**config.mk**
```make
export PLATFORM = asap7
export DESIGN_NAME = s_axi_regfile
export DESIGN_NICKNAME = d
export VERILOG_FILES = /design/src/rtl/s_axi_regfile_pkg.sv /design/src/rtl/s_axi_regfile.sv
export SDC_FILE = /design/constraint.sdc
export NUM_CORES = 1
export LEC_CHECK = 0
export BUFFER_PORTS_ARGS = -buffer_cell BUFx4_ASAP7_75t_R
export CORE_ASPECT_RATIO = 1.4
export CORE_UTILIZATION = 39
export CORNER = WC
export DETAILED_ROUTE_END_ITERATION = 10
export GPL_ROUTABILITY_DRIVEN = 1
export GPL_TIMING_DRIVEN = 0
export SLEW_MARGIN = 20
export SYNTH_ARGS = -nofsm -noshare
export SYNTH_HDL_FRONTEND = slang
export SYNTH_SLANG_ARGS = --single-unit
export TNS_END_PERCENT = 100
```
**constraint.sdc**
```tcl
# times in ps, capacitances in fF
create_clock -name clk -period 610 [get_ports clk]
set_clock_uncertainty 10 [all_clocks]
set_input_delay 91.5 -clock clk [delete_from_list [all_inputs] [get_ports clk]]
set_output_delay 91.5 -clock clk [all_outputs]
set_load 0.5 [all_outputs]
```
**src/rtl/s_axi_regfile_pkg.sv**
```systemverilog
// Shared types and the byte-strobe merge helper for the AXI register file.
package s_axi_regfile_pkg;

    localparam int MAX_DATA_W = 1024;
    localparam int MAX_STRB_W = MAX_DATA_W / 8;

    typedef enum logic [1:0] {
        OKAY   = 2'b00,
        SLVERR = 2'b10
    } resp_t;

    typedef enum logic [1:0] {
        IDLE,
        HAVE_AW,
        HAVE_W,
        RESP
    } wr_state_t;

    typedef enum logic {
        R_IDLE,
        R_VALID
    } rd_state_t;

    // Callers zero-extend to the maximum width and truncate the result back.
    function automatic logic [MAX_DATA_W-1:0] strb_merge(
        input logic [MAX_DATA_W-1:0] old_word,
        input logic [MAX_DATA_W-1:0] new_word,
        input logic [MAX_STRB_W-1:0] strb
    );
        logic [MAX_DATA_W-1:0] merged;
        merged = old_word;
        for (int i = 0; i < MAX_STRB_W; i++) begin
            if (strb[i]) merged[i*8 +: 8] = new_word[i*8 +: 8];
        end
        return merged;
    endfunction

endpackage

```
**src/rtl/s_axi_regfile.sv**
```systemverilog
// Single-beat AXI slave register file with independent read/write paths and
// a flat live-register output bus for the counter core.
module s_axi_regfile
    import s_axi_regfile_pkg::*;
#(
    parameter int DATA_W   = 32,
    parameter int ADDR_W   = 32,
    parameter int ID_W     = 4,
    parameter int NUM_REGS = 8
) (
    input  logic                       clk,
    input  logic                       areset,
    input  logic [ID_W-1:0]            awid_i,
    input  logic [ADDR_W-1:0]          awaddr_i,
    input  logic                       awvalid_i,
    output logic                       awready_o,
    input  logic [DATA_W-1:0]          wdata_i,
    input  logic [DATA_W/8-1:0]        wstrb_i,
    input  logic                       wlast_i,
    input  logic                       wvalid_i,
    output logic                       wready_o,
    output logic [ID_W-1:0]            bid_o,
    output logic [1:0]                 bresp_o,
    output logic                       bvalid_o,
    input  logic                       bready_i,
    input  logic [ID_W-1:0]            arid_i,
    input  logic [ADDR_W-1:0]          araddr_i,
    input  logic                       arvalid_i,
    output logic                       arready_o,
    output logic [ID_W-1:0]            rid_o,
    output logic [DATA_W-1:0]          rdata_o,
    output logic [1:0]                 rresp_o,
    output logic                       rlast_o,
    output logic                       rvalid_o,
    input  logic                       rready_i,
    output logic [NUM_REGS*DATA_W-1:0] regs_o
);

    localparam int STRB_W = DATA_W / 8;
    localparam int OFF_W  = $clog2(STRB_W);
    localparam int IDX_W  = $clog2(NUM_REGS);
    localparam logic [ADDR_W-1:0] ADDR_END = ADDR_W'(NUM_REGS * STRB_W);

    logic [DATA_W-1:0] regs [NUM_REGS];

    wr_state_t          wr_state;
    rd_state_t          rd_state;
    logic [ID_W-1:0]    aw_id_q;
    logic [IDX_W-1:0]   aw_idx_q;
    logic               aw_err_q;
    logic [DATA_W-1:0]  w_data_q;
    logic [STRB_W-1:0]  w_strb_q;

    logic               aw_hs, w_hs, b_hs, ar_hs, r_hs;
    logic [IDX_W-1:0]   aw_idx_in, ar_idx_in;
    logic               aw_err_in, ar_err_in;
    logic [IDX_W-1:0]   eff_idx;
    logic               eff_err;
    logic [ID_W-1:0]    eff_id;
    logic [DATA_W-1:0]  eff_data;
    logic [STRB_W-1:0]  eff_strb;
    logic               commit;
    logic               unused_wlast;

    assign unused_wlast = wlast_i;

    assign aw_hs = awvalid_i && awready_o;
    assign w_hs  = wvalid_i && wready_o;
    assign b_hs  = bvalid_o && bready_i;
    assign ar_hs = arvalid_i && arready_o;
    assign r_hs  = rvalid_o && rready_i;

    assign aw_idx_in = awaddr_i[IDX_W+OFF_W-1:OFF_W];
    assign aw_err_in = (awaddr_i >= ADDR_END);
    assign ar_idx_in = araddr_i[IDX_W+OFF_W-1:OFF_W];
    assign ar_err_in = (araddr_i >= ADDR_END);

    // The half arriving on the committing edge bypasses its buffer.
    always_comb begin
        eff_idx  = aw_idx_in;
        eff_err  = aw_err_in;
        eff_id   = awid_i;
        eff_data = wdata_i;
        eff_strb = wstrb_i;
        if (wr_state == HAVE_AW) begin
            eff_idx = aw_idx_q;
            eff_err = aw_err_q;
            eff_id  = aw_id_q;
        end
        if (wr_state == HAVE_W) begin
            eff_data = w_data_q;
            eff_strb = w_strb_q;
        end
    end

    assign commit = ((wr_state == IDLE)    && aw_hs && w_hs) ||
                    ((wr_state == HAVE_AW) && w_hs) ||
                    ((wr_state == HAVE_W)  && aw_hs);

    always_ff @(posedge clk or negedge areset) begin
        if (!areset) begin
            wr_state  <= IDLE;
            awready_o <= 1'b1;
            wready_o  <= 1'b1;
            bvalid_o  <= 1'b0;
            bid_o     <= '0;
            bresp_o   <= OKAY;
            aw_id_q   <= '0;
            aw_idx_q  <= '0;
            aw_err_q  <= 1'b0;
            w_data_q  <= '0;
            w_strb_q  <= '0;
        end else if (commit) begin
            wr_state  <= RESP;
            awready_o <= 1'b0;
            wready_o  <= 1'b0;
            bvalid_o  <= 1'b1;
            bid_o     <= eff_id;
            bresp_o   <= eff_err ? SLVERR : OKAY;
        end else begin
            case (wr_state)
                IDLE: begin
                    if (aw_hs) begin
                        wr_state  <= HAVE_AW;
                        awready_o <= 1'b0;
                        aw_id_q   <= awid_i;
                        aw_idx_q  <= aw_idx_in;
                        aw_err_q  <= aw_err_in;
                    end else if (w_hs) begin
                        wr_state <= HAVE_W;
                        wready_o <= 1'b0;
                        w_data_q <= wdata_i;
                        w_strb_q <= wstrb_i;
                    end
                end
                RESP: begin
                    if (b_hs) begin
                        wr_state  <= IDLE;
                        awready_o <= 1'b1;
                        wready_o  <= 1'b1;
                        bvalid_o  <= 1'b0;
                    end
                end
                default: ;
            endcase
        end
    end

    always_ff @(posedge clk or negedge areset) begin
        if (!areset) begin
            for (int k = 0; k < NUM_REGS; k++) regs[k] <= '0;
        end else if (commit && !eff_err) begin
            regs[eff_idx] <= DATA_W'(strb_merge(MAX_DATA_W'(regs[eff_idx]),
                                                MAX_DATA_W'(eff_data),
                                                MAX_STRB_W'(eff_strb)));
        end
    end

    // Sampling regs here on a commit edge yields the pre-write value.
    always_ff @(posedge clk or negedge areset) begin
        if (!areset) begin
            rd_state  <= R_IDLE;
            arready_o <= 1'b1;
            rvalid_o  <= 1'b0;
            rlast_o   <= 1'b0;
            rid_o     <= '0;
            rdata_o   <= '0;
            rresp_o   <= OKAY;
        end else begin
            case (rd_state)
                R_IDLE: begin
                    if (ar_hs) begin
                        rd_state  <= R_VALID;
                        arready_o <= 1'b0;
                        rvalid_o  <= 1'b1;
                        rlast_o   <= 1'b1;
                        rid_o     <= arid_i;
                        rdata_o   <= ar_err_in ? '0 : regs[ar_idx_in];
                        rresp_o   <= ar_err_in ? SLVERR : OKAY;
                    end
                end
                R_VALID: begin
                    if (r_hs) begin
                        rd_state  <= R_IDLE;
                        arready_o <= 1'b1;
                        rvalid_o  <= 1'b0;
                        rlast_o   <= 1'b0;
                    end
                end
                default: ;
            endcase
        end
    end

    for (genvar k = 0; k < NUM_REGS; k++) begin : g_regs_out
        assign regs_o[k*DATA_W +: DATA_W] = regs[k];
    end

endmodule

```
==> metrics.txt, run 1 <==
status=finished, final reports clean; Rel. slew slack=25.8%; antenna viol nets, final=0; worst slew pin tran=237 ps; initial drt markers=911; DR top layer=M7; hold endpoint=rid_o[0]; WP data required=around 700 ps; routed length per placed instance=roughly 3.9 um; Total GRT Usage=around 17%; Finish-stage setup viols=0; ys flop type=DFFASRHQNx1; design area=~420 um2; post-synthesis sequential area ratio=39.5%; M3 WL=6980 um; CP delay by family, top=buffers and inverters; flip-flop and latch count after synthesis=350; Ys Warns=1; clock latency on the worst-skew pair=138 ps; CP max FO=10; WL M2=4360 um; router iterations before antenna repair=7; Hold Path Class=primary input to flip-flop; CTS tree=built; Post-synth ARST share=100%; library cells used by synthesis=44; first-pass GRT wire length=between 15000 and 20000 um; number of global-route vias before repair=26600; Final Cycle Share=a little over nine tenths; Area Overhead vs Synth=23.6%; Slew Limit Fails=0; core region area=roughly 850 um2; share of cells above drive strength 1=a little over a third; max cap viols=0; clock sink count=350; routability cong.=around 0.66; total power=between 3 and 4 mW; Slowest cell on crit path=DFFASRHQNx1; P per Cell Area=between 8000 and 9000 nW/um2; final hold vios=0; Net count, final=3521; drt drc=0; vias per inst=8.52; Die Footprint=985 um2; crit-path max cell delay=94 ps; clk root buf=BUFx8; Die Wd=26.8 um; Die H=36.7 um; clock period minus worst slack=597 ps; Syn Inst Count=~2600; Startpoint Class=flip-flop; Ant. Diodes=0; row cnt=around 130; Longest Clk Path Bufs=3; placed instance area=403 um2; Most common cell on crit path=BUFx6f; Num CTS Buffers=21; static leakage=4440 nW; I/O pins=between 400 and 500; critical path cell sequence=BUFx6f -> INVx5 -> BUFx4f -> AO32x1 -> BUFx2 -> AND4x1 -> BUFx6f -> BUFx6f -> AO21x1; CP Class=flip-flop to flip-flop; syn_area_per_cell=0.131 um2; Initial Util=about two fifths; Clock H-tree levels=1; Hold Path Cell Cnt=3; total gr overflow=0; hold path start=arid_i[0]; FF-to-FF path depth=9; fmax=between 1500 and 2000 MHz; pin count of the biggest net entering global routing=71; Mapped Area=around 340 um2; worst path bufs/invs=6; unrepaired setup endpoints after global routing=no; Port Buffers=413; Reg2Reg Launch Point=wr_state[0]; dpl hpwl=10600 um; vias post-DR=31300; R2R Setup Slk=13 ps; crit path capture type=flip-flop; Post-Route WL=14200 um; DR WL M4=2110 um; Worst-path clk slew=roughly 25 ps; Reg-to-Reg End=regs_o[181]; VDD IR max=~2.8 mV; CP Data Arrival Time=687 ps
## per-stage QoR
step	setup slack [ps]	utilization, %	std cells	hold WS [ps]	TNS (ps)
after floorplan	98.6	-	2908	38.7	0
after global placement	-305	46.9	3577	74.0	-34595
after detailed placement	-14.5	47.2	3582	74.0	-73.6
after CTS	3.67	48.6	3670	2.09	0
after global routing	11.7	48.6	3675	0.954	0
final	13.4	48.6	3675	5.84	0
## layout by cell type (no fill, tap or decap), types with 10 or more instances in the layout
cell           n
AND2x2        70
BUFx12f       23
DFFASRHQNx1  350
AND4x1        20
AND3x1        24
NOR2x1       250
TIEHIx1      350
AO221x1       25
INVx1        327
OAI21x1       22
BUFx3         35
BUFx16f       18
AO32x1        33
OA31x2        25
OR3x1        144
OR4x1         12
AO21x1       319
OAI22x1       56
AO21x2       128
BUFx4        412
BUFx6f        25
BUFx2        224
OA211x2      157
AOI21x1       10
AO33x2        25
OA21x2        20
NAND2x1      232
## synthesized netlist by cell type (all sizes together), types with 24 or more instances
cell type	n	area, um2
OA211	157	18.3
OA31	25	5.47
NOR2	251	22.0
AO221	25	3.65
INV	332	14.7
OAI22	56	8.16
NAND2	234	20.6
AO21	447	41.0
OR3	144	12.6
BUF	258	25.9
AND2	72	6.42
DFFASRHQN	350	133
AND3	24	2.10
AO32	33	3.85
AO33	25	3.65
AND4	25	2.62
## cell type report
class	count	area (um2)
Buffer	258	25.9
Clock inverter	9	0.744
Timing Repair Buffer	474	48.6
Tie cell	352	15.4
Sequential cell	350	133
Clock buffer	28	7.28
Inverter	332	14.7
Tap cell	256	7.46
Fill cell	4582	439
Multi-Input combinational cell	1616	163
## logic make-up (layout without fill, tap and decap cells)
kind of cell	count (synthesis)	after routing	share of synthesized area, %
other	2	352	0.0260
AND/OR/NAND/NOR	774	774	20.5
AO/OA/AOI/OAI	842	842	27.9
flip-flops	350	350	39.5
buffers and inverters	590	1101	12.1
## layer usage
| metal | global-route usage, % | vias to the layer above |
|---|---|---|
| M1 | - | 9996 |
| M2 | 34.5 | 17400 |
| M3 | 35.0 | 3359 |
| M4 | 5.97 | 517 |
| M5 | 5.26 | 29 |
| M6 | 0.113 | 15 |
| M7 | 0.518 | - |
## worst min-delay path, stage by stage
cell and delay [ps]:
BUFx4 34, AND4x1 26, AO21x1 26
## how the worst max path moves through the flow
stage,depth (start not counted),end,from
final,9,regs_o[181],wr_state[0]
after detailed placement,8,regs_o[252],wr_state[1]
after global placement,1,wready_o,areset
after floorplan,9,regs_o[99],wr_state[1]
after global routing,9,regs_o[122],wr_state[0]
after CTS,8,regs_o[99],wr_state[1]
## registers in the layout, indices dropped and copies added, names as in the netlist, 2 cells and up
name,cells
aw_id_q,4
wr_state,2
bid_o,4
rid_o,4
w_data_q,32
rdata_o,32
w_strb_q,4
aw_idx_q,3
regs_o,256
## power breakdown
group          switching, mW  internal, mW  total [mW]
sequential             0.264         0.879        1.14
combinational           1.05          1.10        2.15
clock                  0.202         0.200       0.402
## what timing repair did
action                                  in CTS  in global routing
setup buffers                                2                  5
pin swaps                                    1                  0
hold buffers                                49                  0
endpoints found under the setup margin      51                132
resized for setup                            0                  0
endpoints found under the hold margin       79                  0
cloned                                       0                  0
No activity file was read; power rests on OpenSTA's default activity.
==> run 2, diff against run 1 <==
PLACE_DENSITY = 0.66   (was unset)
==> run 2 against run 1 <==
  * Sequential cell count is the same
  * Combinational power is essentially flat
  * Maximum frequency shrank 0.70%
  * Count of clock-buffer cells in the layout grew 1
  * Core utilization is essentially flat
  * Register-to-register slack lost 4 ps
  * Power shrank 0.67%
  * Via count shrank 0.95%
  * Sequential share of layout area is essentially flat
  * Largest cell class unchanged
  * Non-clock buffer count shrank 1
  * Critical path depth is the same
  * Die area is the same
==> metrics.txt, run 2 (synthesis results as in run 1) <==
sequential share of power=31.1% (+0.2 points); Num CTS Buffers=20 (-4.8%); Final Cycle Share=98.5% (+0.69 points); final hold vios=0 (unchanged); Initial Util=39.3% (unchanged); CP Class=flip-flop to flip-flop; Startpoint Class=flip-flop; Post-Route WL=13800 um (-3.4%); most frequent cells in the layout=BUFx4, DFFASRHQNx1, TIEHIx1, INVx1, AO21x1; max reg flops=256 (unchanged); PnR worst setup slack=9.22 ps (-4.19 ps); routed length per placed instance=3.75 um (-3.2%); unrepaired setup endpoints after global routing=no; CP Data Arrival Time=686 ps (about the same); routability cong.=0.654 (-1.0%); fin util=48.6% (about the same); Net count, final=3519 (-0.057%); Worst-path clk slew=25 ps (about the same); Area Overhead vs Synth=23.5% (about the same); placed cells=3582 (unchanged); internal power=2.18 mW (-0.13%); vias post-DR=31000 (-0.95%); antenna viol nets, final=0 (unchanged); commonest non-fill, non-tap cell in the layout=BUFx4; pin count of the biggest net entering global routing=78 (+9.9%); Reg-to-Reg End=regs_o[71]; max cap viols=0 (unchanged); DP Worst Slack=-14.9 ps (-0.359 ps); share of cells above drive strength 1=35.9% (-0.094 points); design area=415 um2 (about the same); I/O pins=422 (unchanged); Comb pwr share=58.2% (about the same); static leakage=4440 nW (about the same); Reg2Reg Launch Point=aw_idx_q[0]; router iterations before antenna repair=5 (-2); P per Cell Area=8850 nW/um2 (-0.60%); clock latency on the worst-skew pair=137 ps (about the same); total power=3.67 mW (-0.67%); Die Wd=26.8 um (unchanged); Rel. slew slack=42.5% (+17 points); setup TNS=0 ps (unchanged); initial drt markers=842 (-7.6%); FF-to-FF path depth=9 (unchanged); Hold Path Class=primary input to async pin; hold slack=3.33 ps (-2.51 ps); Total GRT Usage=16.1% (-0.53 points); core region area=855 um2 (unchanged); Finish-stage setup viols=0 (unchanged); CP max FO=10 (unchanged); status=finished, final reports clean; Die Footprint=985 um2 (unchanged); first-pass GRT wire length=18400 um (-3.4%); fmax=1660 MHz (-0.70%); FILL cells=4636 (+1.2%); number of global-route vias before repair=25700 (-3.4%); drt drc=0 (unchanged); placed instance area=403 um2 (unchanged); R2R Setup Slk=9 ps (-4 ps); crit path capture type=flip-flop; total gr overflow=0 (unchanged); row cnt=128 (unchanged); dpl hpwl=10300 um (-2.5%); Clock H-tree levels=1 (unchanged); Slew Limit Fails=0 (unchanged); Longest Clk Path Bufs=3 (unchanged); fin cells=3670 (-0.14%); WP data required=695 ps (-5 ps); VDD IR max=3.14 mV (+13%); clock sink count=350 (unchanged); clk root buf=BUFx8; Psw=1.49 mW (-1.5%); CTS tree=built; clock period minus worst slack=601 ps (+4.19 ps); vias per inst=8.45 (-0.81%); Switching Fraction=40.6% (-0.32 points); Port Buffers=413 (unchanged); Clk pwr share=10.7% (-0.2 points); worst slew pin tran=184 ps (-53.3 ps); Die H=36.7 um (unchanged); Ant. Diodes=0 (unchanged)
==> run 2: cell count changes in the layout (fill, tap and decap cells not counted) <==
cell,before,now
BUFx6f,25,26
INVx4,7,3
BUFx8,5,4
BUFx10,3,4
BUFx2,224,223
INVx3,3,2
==> run 2: how the worst max path moves through the flow <==
stage / startpoint / endpoint / slack [ps] / cells past startpoint
CTS: wr_state[1] / regs_o[112] / 5 / 8
detailed placement: wr_state[1] / regs_o[253] / -15 / 8
global route: aw_idx_q[0] / regs_o[71] / 3 / 9
finish: aw_idx_q[0] / regs_o[71] / 9 / 9
global placement: areset / arready_o / -282 / 1
floorplan: wr_state[1] / regs_o[99] / 99 / 9
==> run 2: timing repair <==
action	in CTS	in global routing
hold buffers	48	3
endpoints found under the hold margin	93	3
setup endpoints to repair	121	28
pin swaps	1	0
setup buffers	2	2
==> run 2: layer usage <==
| metal | share of wire (%) | GRT usage, % | up-vias | routed length (um) |
|---|---|---|---|---|
| M2 | 30 | 33.0 | 17200 | 4110 |
| M1 | - | - | 9989 | - |
| M4 | 16 | 6.38 | 518 | 2180 |
| M5 | 5.7 | 5.61 | 9 | 786 |
| M7 | 0.051 | 0.0788 | - | 7 |
| M3 | 49 | 33.6 | 3329 | 6680 |
| M6 | 0.044 | 0.0313 | 2 | 6 |
==> run 2: power by group through the flow <==
stage / Combinational, mW / Clock [mW] / Sequential (mW)
after floorplan: 1.41 / 0 / 1.10
after global placement: 2.08 / 0 / 1.15
after detailed placement: 2.09 / 0 / 1.15
after CTS: 2.10 / 0.390 / 1.14
after global routing: 2.20 / 0.406 / 1.16
final: 2.14 / 0.393 / 1.14
==> run 2: area by class of cell <==
type                    count  area [um2]  share of cell area [%]
clock inverters             4       0.321                  0.0772
well taps                 256        7.46                    1.80
clock buffers              29        7.38                    1.78
plain buffers             258        25.9                    6.25
flip-flops and latches    350         133                    32.0
inverters                 332        14.7                    3.53
repair buffers            473        48.6                    11.7
multi-input cells        1616         163                    39.2
tie cells                 352        15.4                    3.71
==> run 2: critical path, cell delays in order, from the launching register on <==
cell         delay, ps
DFFASRHQNx1        124
INVx1               51
OR3x1               57
BUFx6f              35
NAND2x2             23
BUFx6f              40
AND4x1              53
BUFx6f              43
BUFx2               67
AO21x1              45
==> run 3, diff against run 2 <==
clock period = 705 ps   (was 610 ps; I/O delays follow)
==> run 3 against run 2 <==
  * Die area unchanged
  * Sequential cell count unchanged
  * First-iteration DRC count up 3.2%
  * Maximum frequency down 8.6%
  * Global-route usage unchanged
  * Cell area down 0.27%
  * Critical path depth down 1
  * Sequential power down 13%
  * Worst setup slack better by 39 ps
  * Critical path type unchanged
  * Critical endpoint is now regs_o[253]
  * Largest cell class unchanged
  * Largest power group unchanged
==> metrics.txt, run 3 (synthesis results as in run 1) <==
CP max FO=10 (unchanged); design area=414 um2 (-0.27%); Die H=36.7 um (unchanged); routed length per placed instance=3.76 um (+0.35%); Slew Limit Fails=0 (unchanged); total gr overflow=0 (unchanged); Startpoint Class=flip-flop; clock period minus worst slack=657 ps (+56.2 ps); P per Cell Area=7670 nW/um2 (-13%); Hold Path Class=primary input to flip-flop; Net count, final=3505 (-0.40%); fmax=1520 MHz (-8.6%); share of cells above drive strength 1=35.6% (-0.26 points); most frequent cells in the layout=BUFx4, DFFASRHQNx1, TIEHIx1, INVx1, AO21x1; Die Footprint=985 um2 (unchanged); number of global-route vias before repair=25700 (-0.23%); Port Buffers=413 (unchanged); clock latency on the worst-skew pair=137 ps (about the same); clk root buf=BUFx8; Worst-path clk slew=27 ps (about the same); CP Data Arrival Time=747 ps (+61 ps); CP Class=flip-flop to flip-flop; WP data required=795 ps (+100 ps); crit-path max cell delay=138 ps (+13 ps); Initial Util=39.3% (unchanged); Rel. slew slack=34.3% (-8.2 points); Longest Clk Path Bufs=3 (unchanged); routability cong.=0.654 (unchanged); VDD IR max=2.71 mV (-14%); crit path capture type=flip-flop; footprint of the multi-input gates=163 um2 (unchanged); Num CTS Buffers=20 (unchanged); CTS tree=built; placed instance area=403 um2 (unchanged); register area=133 um2 (unchanged); fin cells=3656 (-0.38%); antenna viol nets, final=0 (unchanged); Total GRT Usage=16.1% (unchanged); dpl hpwl=10300 um (unchanged); pin count of the biggest net entering global routing=78 (unchanged); Area Overhead vs Synth=23.2%; Die Wd=26.8 um (unchanged); vias per inst=8.46 (+0.12%); unrepaired setup endpoints after global routing=no; Clock H-tree levels=1 (unchanged); initial drt markers=869 (+3.2%); I/O pins=422 (unchanged); core region area=855 um2 (unchanged); status=finished, final reports clean; Final Cycle Share=93.2% (-5.3 points); setup bufs post-CTS=0 (-2); router iterations before antenna repair=4 (-1); drt drc=0 (unchanged); Ant. Diodes=0 (unchanged); max reg flops=256 (unchanged); commonest non-fill, non-tap cell in the layout=BUFx4; critical path cell sequence=BUFx6f -> AND2x4 -> OAI21x1 -> BUFx3 -> AND4x1 -> BUFx2 -> NAND2x1 -> OAI22x1; worst slew pin tran=210 ps (+26.1 ps); row cnt=128 (unchanged); static leakage=4420 nW (-0.39%); placed cells=3582 (unchanged); Post-Route WL=13800 um (about the same); Post-CTS Hold Buffers=32 (-33%); final hold vios=0 (unchanged); Slowest cell on crit path=DFFASRHQNx1; max cap viols=0 (unchanged); vias post-DR=30900 (-0.26%); clock sink count=350 (unchanged); Finish-stage setup viols=0 (unchanged); first-pass GRT wire length=18400 um (about the same); FILL cells=4634 (-0.043%)
==> run 3: per-layer routing <==
layer  global-route usage (%)  part of all wire [%]  wire (um)
M3                       33.6                    48       6660
M5                       5.64                   5.9        809
M2                       32.9                    30       4100
M6                     0.0313                 0.022          3
M7                     0.0788                 0.065          9
M4                       6.52                    16       2170
==> run 3: metrics by stage <==
stage / hold slack (ps) / util, % / TNS [ps] / worst slack (ps) / power [mW]
floorplan: 52.9 / - / 0 / 194 / 2.17
global placement: 74.3 / 46.9 / -6146 / -201 / 2.80
detailed placement: 75.4 / 47.2 / 0 / 80.1 / 2.80
CTS: 0.139 / 48.4 / 0 / 74.2 / 3.14
global route: 0.145 / 48.5 / 0 / 57.3 / 3.25
finish: 7.24 / 48.5 / 0 / 48.0 / 3.18
==> run 3: worst max-delay path, delay by kind of cell (launching register included) <==
family          cells  cell delay, ps
simple gates        3             124
flops               1             138
buf+inv             3             202
compound gates      2             127
==> run 3: cell type report <==
cell class / instances / share of cell area [%]
Buffer: 258 / 6.26
Clock buffer: 29 / 1.78
Clock inverter: 4 / 0.0775
Inverter: 332 / 3.54
Multi-Input combinational cell: 1616 / 39.3
Sequential cell: 350 / 32.0
Tap cell: 256 / 1.80
Tie cell: 352 / 3.72
Timing Repair Buffer: 459 / 11.5
==> run 3: worst paths after layout <==
path	slack, ps	cells after the start	endpoint	start
setup / recovery	48	8	regs_o[253]	wr_state[1]
hold / removal	7	2	w_data_q[7]	wdata_i[7]
setup reg to reg	48	8	regs_o[253]	wr_state[1]
hold reg to reg	75	1	rresp_o[1]	rresp_o[1]
max in group asynchronous	484	4	wready_o	areset
min in group asynchronous	18	3	regs_o[146]	areset
==> run 3: report_power, final <==
part / internal (mW) / leakage, nW / switching (mW)
sequential: 0.760 / 912 / 0.231
combinational: 0.949 / 3350 / 0.891
clock: 0.173 / 162 / 0.169
